### config.mk
export PLATFORM = ihp-sg13g2
export DESIGN_NAME = instruction_fetch_controller_flat
export DESIGN_NICKNAME = d
export VERILOG_FILES = /design/src/rtl/instruction_fetch_controller_if.sv /design/src/rtl/instruction_fetch_controller.sv /design/src/flat_wrapper.sv
export SDC_FILE = /design/constraint.sdc
export NUM_CORES = 1
export LEC_CHECK = 0
export ABC_AREA = 0
export ABC_CLOCK_PERIOD_IN_PS = 2700
export BUFFER_PORTS_ARGS = -buffer_cell sg13g2_buf_2
export CELL_PAD_IN_SITES_DETAIL_PLACEMENT = 1
export CELL_PAD_IN_SITES_GLOBAL_PLACEMENT = 1
export CORE_ASPECT_RATIO = 0.6
export CORE_UTILIZATION = 37
export DETAILED_ROUTE_END_ITERATION = 6
export GPL_TIMING_DRIVEN = 1
export HOLD_SLACK_MARGIN = 0.08
export PLACE_DENSITY_LB_ADDON = 0.25
export SYNTH_ARGS = -nofsm -noshare
export SYNTH_HDL_FRONTEND = slang
export SYNTH_SLANG_ARGS = --single-unit
### constraint.sdc
create_clock -name clk -period 2.7 [get_ports clk]
set_clock_uncertainty 0.2 [all_clocks]
set_input_delay 0.135 -clock clk [delete_from_list [all_inputs] [get_ports clk]]
set_output_delay 0.135 -clock clk [all_outputs]
set_load 0.1 [all_outputs]
### src/rtl/instruction_fetch_controller_if.sv
// Fetch controller bus bundle: start, instruction-memory port, redirect,
// IF/ID handshake with decode, and fault/performance status.
interface instruction_fetch_controller_if #(
    parameter int unsigned ADDR_WIDTH = 10
);
    logic                  start;
    logic [ADDR_WIDTH-1:0] imemAddress;
    logic [31:0]           imemInstruction;
    logic                  branchTaken;
    logic [31:0]           branchTarget;
    logic                  idReady;
    logic                  ifValid;
    logic [31:0]           ifInstruction;
    logic [31:0]           ifPC;
    logic                  fetchFault;
    logic [31:0]           faultPC;
    logic [31:0]           fetchCount;

    // master is the fetch controller; slave is memory, execute and decode.
    modport master (
        input  start, imemInstruction, branchTaken, branchTarget, idReady,
        output imemAddress, ifValid, ifInstruction, ifPC, fetchFault, faultPC, fetchCount
    );

    modport slave (
        output start, imemInstruction, branchTaken, branchTarget, idReady,
        input  imemAddress, ifValid, ifInstruction, ifPC, fetchFault, faultPC, fetchCount
    );
endinterface

### src/rtl/instruction_fetch_controller.sv
// RV32IM instruction fetch: owns the PC, feeds the IF/ID register, applies redirects
// and faults on misaligned targets. FETCH_PERF_COUNTER_EN adds an accepted-instruction counter.
module instruction_fetch_controller #(
    parameter int unsigned ADDR_WIDTH = 10,
    parameter logic [31:0] RESET_PC   = 32'h0000_0000
) (
    input  logic                           clk,
    input  logic                           reset,
    instruction_fetch_controller_if.master bus
);
    localparam logic [31:0] NOP = 32'h0000_0013;

    typedef enum logic [1:0] {
        S_BOOT  = 2'd0,
        S_RUN   = 2'd1,
        S_FAULT = 2'd2
    } state_t;

    state_t      state_q, state_d;
    logic [31:0] pc_q, pc_d;
    logic        if_valid_q, if_valid_d;
    logic [31:0] if_instr_q, if_instr_d;
    logic [31:0] if_pc_q, if_pc_d;
    logic [31:0] fault_pc_q, fault_pc_d;
    logic        misaligned;

    assign misaligned = bus.branchTaken && (bus.branchTarget[1:0] != 2'b00);

    always_ff @(posedge clk or posedge reset) begin
        if (reset) begin
            state_q <= S_BOOT;
        end else begin
            state_q <= state_d;
        end
    end

    always_comb begin
        state_d = state_q;
        case (state_q)
            S_BOOT:  if (bus.start) state_d = S_RUN;
            S_RUN:   if (misaligned) state_d = S_FAULT;
            S_FAULT: state_d = S_FAULT;
            default: state_d = S_BOOT;
        endcase
    end

    // A redirect beats both load and stall, so a stalled IF/ID word is dropped.
    always_comb begin
        pc_d       = pc_q;
        if_valid_d = if_valid_q;
        if_instr_d = if_instr_q;
        if_pc_d    = if_pc_q;
        fault_pc_d = fault_pc_q;
        if (state_q == S_RUN) begin
            if (bus.branchTaken) begin
                if_valid_d = 1'b0;
                if_instr_d = NOP;
                if (misaligned) begin
                    fault_pc_d = bus.branchTarget;
                end else begin
                    pc_d = bus.branchTarget;
                end
            end else if (!if_valid_q || bus.idReady) begin
                if_instr_d = bus.imemInstruction;
                if_pc_d    = pc_q;
                if_valid_d = 1'b1;
                pc_d       = pc_q + 32'd4;
            end
        end
    end

    always_ff @(posedge clk or posedge reset) begin
        if (reset) begin
            pc_q       <= RESET_PC;
            if_valid_q <= 1'b0;
            if_instr_q <= NOP;
            if_pc_q    <= 32'h0;
            fault_pc_q <= 32'h0;
        end else begin
            pc_q       <= pc_d;
            if_valid_q <= if_valid_d;
            if_instr_q <= if_instr_d;
            if_pc_q    <= if_pc_d;
            fault_pc_q <= fault_pc_d;
        end
    end

`ifdef FETCH_PERF_COUNTER_EN
    logic [31:0] fetch_count_q, fetch_count_d;

    always_comb begin
        fetch_count_d = fetch_count_q;
        if (if_valid_q && bus.idReady && (fetch_count_q != 32'hFFFF_FFFF)) begin
            fetch_count_d = fetch_count_q + 32'd1;
        end
    end

    always_ff @(posedge clk or posedge reset) begin
        if (reset) begin
            fetch_count_q <= 32'h0;
        end else begin
            fetch_count_q <= fetch_count_d;
        end
    end

    assign bus.fetchCount = fetch_count_q;
`else
    assign bus.fetchCount = 32'h0;
`endif

    // Memory index ignores PC bits above the array, so addressing wraps.
    assign bus.imemAddress   = pc_q[ADDR_WIDTH+1:2];
    assign bus.ifValid       = if_valid_q;
    assign bus.ifInstruction = if_instr_q;
    assign bus.ifPC          = if_pc_q;
    assign bus.fetchFault    = (state_q == S_FAULT);
    assign bus.faultPC       = fault_pc_q;
endmodule

### src/flat_wrapper.sv
// flat-port wrapper written by rule: the top's interface ports become plain ports
module instruction_fetch_controller_flat 
#(
    parameter int unsigned ADDR_WIDTH = 10,
    parameter logic [31:0] RESET_PC   = 32'h0000_0000
)
  (clk, reset, bus_start, bus_imemInstruction, bus_branchTaken, bus_branchTarget, bus_idReady, bus_imemAddress, bus_ifValid, bus_ifInstruction, bus_ifPC, bus_fetchFault, bus_faultPC, bus_fetchCount);
  instruction_fetch_controller_if #(.ADDR_WIDTH(ADDR_WIDTH)) bus_i ();
  input  logic clk;
  input  logic reset;
  input wire logic [$bits(bus_i.start)-1:0] bus_start;
  input wire logic [$bits(bus_i.imemInstruction)-1:0] bus_imemInstruction;
  input wire logic [$bits(bus_i.branchTaken)-1:0] bus_branchTaken;
  input wire logic [$bits(bus_i.branchTarget)-1:0] bus_branchTarget;
  input wire logic [$bits(bus_i.idReady)-1:0] bus_idReady;
  output wire logic [$bits(bus_i.imemAddress)-1:0] bus_imemAddress;
  output wire logic [$bits(bus_i.ifValid)-1:0] bus_ifValid;
  output wire logic [$bits(bus_i.ifInstruction)-1:0] bus_ifInstruction;
  output wire logic [$bits(bus_i.ifPC)-1:0] bus_ifPC;
  output wire logic [$bits(bus_i.fetchFault)-1:0] bus_fetchFault;
  output wire logic [$bits(bus_i.faultPC)-1:0] bus_faultPC;
  output wire logic [$bits(bus_i.fetchCount)-1:0] bus_fetchCount;
  assign bus_i.start = bus_start;
  assign bus_i.imemInstruction = bus_imemInstruction;
  assign bus_i.branchTaken = bus_branchTaken;
  assign bus_i.branchTarget = bus_branchTarget;
  assign bus_i.idReady = bus_idReady;
  assign bus_imemAddress = bus_i.imemAddress;
  assign bus_ifValid = bus_i.ifValid;
  assign bus_ifInstruction = bus_i.ifInstruction;
  assign bus_ifPC = bus_i.ifPC;
  assign bus_fetchFault = bus_i.fetchFault;
  assign bus_faultPC = bus_i.faultPC;
  assign bus_fetchCount = bus_i.fetchCount;
  instruction_fetch_controller #(.ADDR_WIDTH(ADDR_WIDTH), .RESET_PC(RESET_PC)) u_core (.clk(clk), .reset(reset), .bus(bus_i));
endmodule
==> results.sh, run 1 <==
export IMPL_status="finished, violations left"
export IMPL_violations="max-fanout violations"
export IMPL_die_w_um=256
export IMPL_ys_ff_latch=131
export IMPL_rsz0062_at_grt="false"
export IMPL_peakVddDrop_v=0.00835
export IMPL_grt_overflow=0
export IMPL_ios=209
export IMPL_path_clk_slew_ps=20
export IMPL_vias_per_cell=6.00
export IMPL_taps=0
export IMPL_htreeDepth=5
export IMPL_worstPathRequired_ps=2750
export IMPL_maxCapViolations=0
export IMPL_yosys_area_top_type_share=0.591
export IMPL_clock_latency_ps=360
export IMPL_antenna_cells=0
export IMPL_placedInstanceArea_mm2=0.0125
export IMPL_die_y_um=168
export IMPL_metal4_length_um=657
export IMPL_start_util=0.383
export IMPL_die_area_mm2=0.0430
export IMPL_timing_fmax_mhz=429
export IMPL_path_class="reg -> reg"
export IMPL_arrival_ps=2380
export IMPL_tightest_slew_ps=432
export IMPL_grt_pass1_vias=5831
export IMPL_drive_gt1_frac=0.263
export IMPL_place_gp_congestion=0.549
export IMPL_drcViolationCount=0
export IMPL_core_mm2=0.0284
export IMPL_worst_slack_ps=367
export IMPL_ant_nets=0
export IMPL_yosysWarningCount=1
export IMPL_p_leak_uw=0.869
export IMPL_nNetsFinal=960
export IMPL_io_buffers=176
export IMPL_clock_sinks=131
export IMPL_postLayoutCellArea_mm2=0.0152
export IMPL_postSynthCellCount=579
export IMPL_avgSynthCellArea_um2=18.8
export IMPL_grt_use_total=0.0974
export IMPL_grt_pass1_wl_um=47300
export IMPL_drv_fanout=1
export IMPL_worstSetupEndpointType="flip-flop"
export IMPL_setup_viol=0
export IMPL_power_density_mw_per_mm2=722
export IMPL_drtIter0Drc=272
export IMPL_yosysSeqAreaShare=0.591
export IMPL_fin_crit_ps=2330
export IMPL_final_cells=892
export IMPL_wl_um=32000
export IMPL_numCtsBuffers=49
export IMPL_cts_tree="built"
export IMPL_synth_distinct_cells=32
export IMPL_final_max_slew_violation_count=0
export IMPL_wl_metal2_um=16900
export IMPL_drt_first_pass_iters=4
export IMPL_fin_crit_sh=0.864
export IMPL_yosys_area_top_type="dfrbpq_1"
export IMPL_syn_to_final_growth_pct=39.9
export IMPL_cts_buffer_depth=3
export IMPL_dr_wl_metal3_um=14300
export IMPL_dp_hpwl_um=23000
export IMPL_maxSlewHeadroom=0.828
export IMPL_dp_cells=766
export IMPL_vias=5348
export IMPL_nFillCells=1797
export IMPL_hold_viol_final=0
export IMPL_hp_class="reg -> reg"
export IMPL_num_rows=34
export IMPL_cts_root_buf="buf_8"
export IMPL_pre_cts_ws_ps=813
export IMPL_cp_start_kind="flip-flop"
export IMPL_syn_area_mm2=0.0109
export IMPL_grt_max_degree=17
export IMPL_worstPathMaxFanout=7
export IMPL_synthTopCellsByArea="dfrbpq_1 59%, mux2_1 8.7%, buf_1 4.5%"
export IMPL_antenna_found_initial=0
export IMPL_wl_per_cell_um=35.8
export IMPL_cts_setup_buffers=0
export IMPL_timing_setup_tns_ps=0
## final timing paths
path                            cells past startpoint  slack, ps                start                           to
max in group asynchronous                           6       1330                reset  u_core.bus.ifInstruction[3]
worst max-delay path                                8        370       u_core.pc_q[2]              u_core.pc_q[27]
min in group asynchronous                           4        420                reset       u_core.bus.faultPC[22]
worst max register to register                      8        370       u_core.pc_q[2]              u_core.pc_q[27]
worst min register to register                      2         80  u_core.bus.ifPC[14]          u_core.bus.ifPC[14]
worst min-delay path                                2         80  u_core.bus.ifPC[14]          u_core.bus.ifPC[14]
## routing by layer
| metal | GRT usage | share of wire | vias up |
|---|---|---|---|
| Metal5 | 0 | 0.0023 | - |
| Metal1 | - | - | 2665 |
| Metal2 | 0.239 | 0.53 | 2573 |
| Metal4 | 0.00152 | 0.021 | 7 |
| Metal3 | 0.158 | 0.45 | 103 |
## per-stage QoR
stage	hold slack, ps	total power [µW]	util
detailed placement	70.1	8330	0.439
global route	96.6	11400	0.535
global placement	57.3	8250	0.439
finish	78.8	11000	0.535
floorplan	16.3	7400	-
CTS	80.2	11000	0.535
## report_power, final
| group | switching, µW | internal (µW) | total [µW] |
|---|---|---|---|
| sequential | 392 | 3770 | 4160 |
| clock | 751 | 1760 | 2510 |
| combinational | 3310 | 992 | 4310 |
## cells in the final DEF (no fill, tap or decap), types with 32 or more instances in the layout
cell and instances:
buf_2 177, dfrbpq_1 131, dlygate4sd3_1 74, buf_1 60, mux2_1 52, o21ai_1 52, inv_1 52, a22oi_1 38
nor2_1 37, buf_8 33, tielo 32
## Yosys cell counts
cell type    n
buf_4        1
nand4_1      5
nor3_1      15
tielo        1
inv_1       50
buf_1       67
nor2b_1      6
and4_1       5
and3_1       4
nor3_2       1
dfrbpq_1   131
or2_1        6
mux2_1      52
or4_2        1
nand2_1     29
nand3b_1     2
nand2b_1     8
a221oi_1    13
and2_1       4
nor4_2       1
buf_8        3
nand3_1     10
a21oi_2      2
nor4_1       6
a22oi_1     38
a21o_1       4
and4_2       2
nor2_1      37
o21ai_1     52
a21oi_1     12
buf_2       10
or3_2        1
## area by class of cell
class	count	area, µm²	area share
Clock buffer	49	1500	0.0990
Clock inverter	3	16.3	0.00107
Inverter	50	274	0.0180
Multi-Input combinational cell	316	3500	0.230
Sequential cell	131	6420	0.422
Tie cell	32	232	0.0153
Timing Repair Buffer	311	3250	0.214
## worst max-delay path, stage by stage, from the launching register on
cell,delay (ps)
dfrbpq_1,200
buf_1,150
and3_1,180
nand2_1,140
buf_1,180
nor4_2,370
nand3_1,210
a221oi_1,170
dlygate4sd3_1,410
## flip-flops by register name (all words and copies together) (netlist names)
name / count
u_core.bus.ifValid: 1
u_core.bus.faultPC: 32
u_core.pc_q: 32
u_core.state_q: 2
u_core.bus.ifPC: 32
u_core.bus.ifInstruction: 32
## cell families after synthesis
family	share of synthesized area
mux	0.0869
simple gates	0.119
other cells	0.000668
buf+inv	0.0861
flops	0.591
compound gates	0.116
## repair_timing
| item | 4_1_cts | 5_1_grt |
|---|---|---|
| resized for setup | 0 | 0 |
| hold endpoints to repair | 112 | 0 |
| hold buffers | 74 | 0 |
Power figures use the tool's default switching activity.
==> run 2, diff against run 1 <==
--- a/config.mk
+++ b/config.mk
@@ -5,13 +5,13 @@
 export SDC_FILE = /design/constraint.sdc
 export NUM_CORES = 1
 export LEC_CHECK = 0
-export ABC_AREA = 0
+export ABC_AREA = 1
 export ABC_CLOCK_PERIOD_IN_PS = 2700
 export BUFFER_PORTS_ARGS = -buffer_cell sg13g2_buf_2
 export CELL_PAD_IN_SITES_DETAIL_PLACEMENT = 1
 export CELL_PAD_IN_SITES_GLOBAL_PLACEMENT = 1
 export CORE_ASPECT_RATIO = 0.6
-export CORE_UTILIZATION = 37
+export CORE_UTILIZATION = 36
 export DETAILED_ROUTE_END_ITERATION = 6
 export GPL_TIMING_DRIVEN = 1
 export HOLD_SLACK_MARGIN = 0.08
==> results.sh, run 2 <==
export IMPL_grt_use_total=0.0875
export IMPL_timing_setup_tns_ps=0
export IMPL_wl_um=29100
export IMPL_tightest_slew_ps=531
export IMPL_yosysSeqAreaShare=0.603
export IMPL_worst_slack_ps=200
export IMPL_path_clk_slew_ps=20
export IMPL_numCtsBuffers=49
export IMPL_worstPathMaxFanout=6
export IMPL_ant_nets=0
export IMPL_clock_sinks=131
export IMPL_grt_pass1_vias=6025
export IMPL_maxCapViolations=0
export IMPL_worstPathRequired_ps=2730
export IMPL_synth_most_common_cell="dfrbpq_1"
export IMPL_core_mm2=0.0285
export IMPL_metal4_length_um=365
export IMPL_ios=209
export IMPL_worstSetupEndpointType="flip-flop"
export IMPL_timing_fmax_mhz=400
export IMPL_cts_tree="built"
export IMPL_dp_hpwl_um=21600
export IMPL_yosysWarningCount=1
export IMPL_pre_cts_ws_ps=-179
export IMPL_cp_start_kind="flip-flop"
export IMPL_p_leak_uw=0.847
export IMPL_ys_ff_latch=131
export IMPL_grt_overflow=0
export IMPL_power_density_mw_per_mm2=735
export IMPL_wl_per_cell_um=29.1
export IMPL_avgSynthCellArea_um2=16.4
export IMPL_ys_flop_type="dfrbpq_1"
export IMPL_clock_latency_ps=370
export IMPL_num_rows=34
export IMPL_hp_class="in -> reg"
export IMPL_maxSlewHeadroom=0.788
export IMPL_violations="max-fanout violations"
export IMPL_rsz0062_at_grt="true"
export IMPL_postSynthCellCount=649
export IMPL_drt_first_pass_iters=4
export IMPL_io_buffers=176
export IMPL_syn_to_final_growth_pct=43.9
export IMPL_nFillCells=1897
export IMPL_yosys_area_top_type_share=0.603
export IMPL_cts_buffer_depth=3
export IMPL_final_max_slew_violation_count=0
export IMPL_antenna_cells=0
export IMPL_die_y_um=168
export IMPL_setup_viol=0
export IMPL_vias_per_cell=5.48
export IMPL_dr_wl_metal3_um=11500
export IMPL_drcViolationCount=0
export IMPL_start_util=0.374
export IMPL_status="finished, violations left"
export IMPL_drtIter0Drc=286
export IMPL_die_w_um=257
export IMPL_synthTopCellsByArea="dfrbpq_1 60%, o21ai_1 7.1%, a21oi_1 7.0%"
export IMPL_taps=0
export IMPL_cts_root_buf="buf_8"
export IMPL_synth_distinct_cells=20
export IMPL_syn_area_mm2=0.0107
export IMPL_yosys_area_top_type="dfrbpq_1"
export IMPL_final_common_cell="buf_2"
export IMPL_grt_max_degree=17
export IMPL_nNetsFinal=1069
export IMPL_synth_commonest_cells="131 x dfrbpq_1, 100 x inv_1, 83 x o21ai_1, 82 x a21oi_1, 71 x buf_1"
export IMPL_place_gp_congestion=0.509
export IMPL_fin_crit_ps=2500
export IMPL_drv_fanout=1
export IMPL_die_area_mm2=0.0432
export IMPL_peakVddDrop_v=0.0121
export IMPL_hold_viol_final=0
export IMPL_htreeDepth=5
export IMPL_drive_gt1_frac=0.236
export IMPL_path_class="reg -> reg"
export IMPL_layout_common_cells="178 x buf_2, 128 x dfrbpq_1, 102 x inv_1"
export IMPL_wl_metal2_um=17200
export IMPL_grt_pass1_wl_um=44000
export IMPL_fin_crit_sh=0.926
export IMPL_arrival_ps=2530
export IMPL_antenna_found_initial=0
export IMPL_vias=5482
run 2: cell count changes in the layout (fill, tap and decap cells not counted), moves of 26 or more:
| cell | before | now |
|---|---|---|
| nor2_1 | 37 | 63 |
| buf_1 | 60 | 92 |
| nand2_1 | 29 | 58 |
| a22oi_1 | 38 | 8 |
| mux2_1 | 52 | 13 |
| o21ai_1 | 52 | 83 |
| inv_1 | 52 | 102 |
| a21oi_1 | 12 | 82 |
run 2: final cells by class:
type,count,area (µm²),share of cell area
Tie cell,32,232,0.0152
Sequential cell,131,6420,0.419
Multi-Input combinational cell,344,3150,0.205
Inverter,100,546,0.0356
Timing Repair Buffer,342,3460,0.226
Clock inverter,3,16.3,0.00107
Clock buffer,49,1500,0.0981
run 2: report_power, final:
group / internal, µW / switching (µW) / total [µW]
Clock: 1760 / 721 / 2480
Combinational: 953 / 3630 / 4580
Sequential: 3870 / 330 / 4200
Total: 6580 / 4680 / 11300
run 2: path summary, 6_finish.rpt:
| check | depth (start not counted) | slack (ps) | end | start |
|---|---|---|---|---|
| hold reg to reg | 2 | 80 | u_core.pc_q[0] | u_core.pc_q[0] |
| max in group asynchronous | 6 | 1260 | u_core.bus.ifPC[12] | reset |
| hold / removal | 5 | 80 | u_core.bus.ifInstruction[16] | bus_idReady |
| min in group asynchronous | 3 | 220 | u_core.bus.ifInstruction[11] | reset |
| setup reg to reg | 17 | 200 | u_core.pc_q[30] | u_core.pc_q[3] |
| setup / recovery | 17 | 200 | u_core.pc_q[30] | u_core.pc_q[3] |
run 2: cell families (layout without fill, tap and decap cells):
logic type | Yosys count | count (layout) | share of synthesized area
AOI/OAI and AO/OA | 174 | 174 | 0.150
xor gates and xnor gates | 12 | 12 | 0.0164
buffers and inverters | 173 | 494 | 0.101
DFF | 131 | 131 | 0.603
muxes | 13 | 13 | 0.0221
other | 1 | 32 | 0.000681
and+or+nand+nor | 145 | 145 | 0.107
run 2: layer usage:
| metal | share of wire | global-route usage | up-vias |
|---|---|---|---|
| Metal3 | 0.39 | 0.130 | 66 |
| Metal5 | 0 | 0 | - |
| Metal1 | - | - | 2820 |
| Metal4 | 0.013 | 0 | 0 |
| Metal2 | 0.59 | 0.231 | 2596 |
run 2: through the flow:
step | hold slack (ps) | cells | util | area (µm²) | power [µW]
after global placement | 63.6 | 854 | 0.437 | 12500 | 8580
after floorplan | 16.5 | 680 | - | 10900 | 7640
final | 77.7 | 1001 | 0.538 | 15300 | 11300
after CTS | 81.5 | 987 | 0.534 | 15200 | 11300
after detailed placement | 65.0 | 854 | 0.437 | 12500 | 8680
after global routing | 94.6 | 1001 | 0.538 | 15300 | 11700
run 2: repair_timing:
item                                   CTS  global route
setup buffers                            9            14
endpoints found under the hold margin  105             0
hold buffers                            72             0
pin swaps                                9            10
setup endpoints to repair                6             7
cloned                                   0             0
resized for setup                        0             3
run 2: worst max-delay path, cell delays in order (launching register included):
cell	delay [ps]
dfrbpq_2	190
nand3_1	160
nor3_2	170
nand4_1	170
nor3_2	120
nand4_1	160
nor3_2	130
nand4_1	110
buf_2	110
nor3_2	100
nand4_1	150
nor3_2	190
buf_1	120
nand2_1	60
nand2_1	50
nand3_1	70
nand2_1	50
o21ai_1	40
==> run 3, diff against run 2 <==
--- a/config.mk
+++ b/config.mk
@@ -15,7 +15,7 @@
 export DETAILED_ROUTE_END_ITERATION = 6
 export GPL_TIMING_DRIVEN = 1
 export HOLD_SLACK_MARGIN = 0.08
-export PLACE_DENSITY_LB_ADDON = 0.25
+export PLACE_DENSITY_LB_ADDON = 0.1
 export SYNTH_ARGS = -nofsm -noshare
 export SYNTH_HDL_FRONTEND = slang
 export SYNTH_SLANG_ARGS = --single-unit
==> results.sh, run 3 (synthesis gave the netlist of run 2 again) <==
export IMPL_status="finished, violations left"
export IMPL_violations="max-fanout violations"
export IMPL_ios=209
export IMPL_drive_gt1_frac=0.239
export IMPL_path_clk_slew_ps=30
export IMPL_layout_common_cells="180 x buf_2, 128 x dfrbpq_1, 102 x inv_1"
export IMPL_cts_tree="built"
export IMPL_nNetsFinal=1068
export IMPL_place_gp_congestion=0.515
export IMPL_p_total_uw=11300
export IMPL_vias_per_cell=5.44
export IMPL_grt_pass1_vias=6047
export IMPL_die_area_mm2=0.0432
export IMPL_taps=0
export IMPL_critPathSlowestCell="dfrbpq_2"
export IMPL_crit_chain="nand3_1 > nor3_2 > nand4_1 > nor3_2 > nand4_1 > nor3_2 > nand4_1 > buf_2 > nor3_2 > nand4_1 > nor3_2 > buf_2 > nand3_1 > nand2_1 > nand3_1 > nand2_1 > nand2_1"
export IMPL_postLayoutCellArea_mm2=0.0154
export IMPL_die_w_um=257
export IMPL_timing_setup_tns_ps=0
export IMPL_start_util=0.374
export IMPL_cts_root_buf="buf_8"
export IMPL_power_density_mw_per_mm2=730
export IMPL_wl_um=28600
export IMPL_rr_worst_depth=17
export IMPL_fin_crit_sh=0.951
export IMPL_worstPathRequired_ps=2750
export IMPL_antenna_cells=0
export IMPL_hp_class="reg -> reg"
export IMPL_path_common_cell="nor3_2"
export IMPL_grt_use_total=0.0865
export IMPL_min_delay_path_depth=2
export IMPL_htreeDepth=5
export IMPL_startpoint="u_core.pc_q[4]"
export IMPL_worstReg2RegStart="u_core.pc_q[4]"
export IMPL_wl_metal2_um=16600
export IMPL_timing_fmax_mhz=389
export IMPL_hold_start="u_core.pc_q[1]"
export IMPL_fin_crit_ps=2570
export IMPL_cts_buffer_depth=3
export IMPL_tightest_slew_ps=478
export IMPL_slowest_delay_ps=190
export IMPL_dp_hpwl_um=21300
export IMPL_grt_pass1_wl_um=43300
export IMPL_arrival_ps=2620
export IMPL_drtIter0Drc=287
export IMPL_peakVddDrop_v=0.00890
export IMPL_antenna_found_initial=0
export IMPL_core_mm2=0.0285
export IMPL_maxSlewHeadroom=0.809
export IMPL_p_leak_uw=0.843
export IMPL_drt_first_pass_iters=4
export IMPL_cp_start_kind="flip-flop"
export IMPL_wl_per_cell_um=28.6
export IMPL_worstPathMaxFanout=5
export IMPL_clock_latency_ps=360
export IMPL_drcViolationCount=0
export IMPL_drv_fanout=1
export IMPL_syn_to_final_growth_pct=44.8
export IMPL_final_common_cell="buf_2"
export IMPL_maxCapViolations=0
export IMPL_ant_nets=0
export IMPL_dr_wl_metal3_um=11700
export IMPL_grt_overflow=0
export IMPL_num_rows=34
export IMPL_die_y_um=168
export IMPL_metal4_length_um=308
export IMPL_hold_ws_ps=85.3
export IMPL_io_buffers=176
export IMPL_clock_sinks=131
export IMPL_vias=5435
export IMPL_grt_max_degree=17
export IMPL_hold_viol_final=0
export IMPL_setup_viol=0
export IMPL_final_max_slew_violation_count=0
export IMPL_numCtsBuffers=49
export IMPL_path_class="reg -> reg"
export IMPL_placedInstanceArea_mm2=0.0124
export IMPL_worstSetupEndpointType="flip-flop"
## run 3: worst max-delay path: cells and delay by family (launching register included)
family                 cells  cell delay [ps]
buffers and inverters      2              240
DFF                        1              190
and+or+nand+nor           15             1840
## run 3: repair_timing
action	in CTS	in global routing
resized for setup	0	3
hold buffers	82	0
setup buffers	6	9
setup endpoints to repair	5	8
hold endpoints to repair	116	0
pin swaps	6	11
## run 3: final timing paths
| path | slack, ps | endpoint |
|---|---|---|
| max | 130 | u_core.pc_q[31] |
| max reg2reg | 130 | u_core.pc_q[31] |
| min | 90 | u_core.pc_q[1] |
| max in group asynchronous | 1320 | u_core.bus.ifPC[2] |
| min in group asynchronous | 220 | u_core.bus.faultPC[1] |
| min reg2reg | 90 | u_core.pc_q[1] |
## run 3: routing by layer
layer	vias up	track usage	share of wire
Metal5	-	0	0.00031
Metal4	4	0	0.011
Metal3	58	0.131	0.41
Metal2	2550	0.224	0.58
Metal1	2823	-	-
## run 3: per-stage QoR
step / instances / setup slack, ps / utilization
after floorplan: 680 / 89.4 / -
after global routing: 1000 / -90.5 / 0.541
after global placement: 851 / 63.8 / 0.437
after CTS: 991 / 17.7 / 0.539
final: 1000 / 133 / 0.541
after detailed placement: 851 / -73.1 / 0.437
## run 3: area by class of cell
type,count,area (µm²)
tie,32,232
multi-input combinational,344,3150
sequential,131,6420
clock buffer,49,1500
clock inverter,3,16.3
timing repair buffer,341,3550
inverter,100,546
fill,1911,13100
## run 3: report_power, final
part,switching (µW),total [µW],internal (µW)
sequential,326,4200,3870
combinational,3620,4580,961
clock,726,2480,1760
total,4670,11300,6590
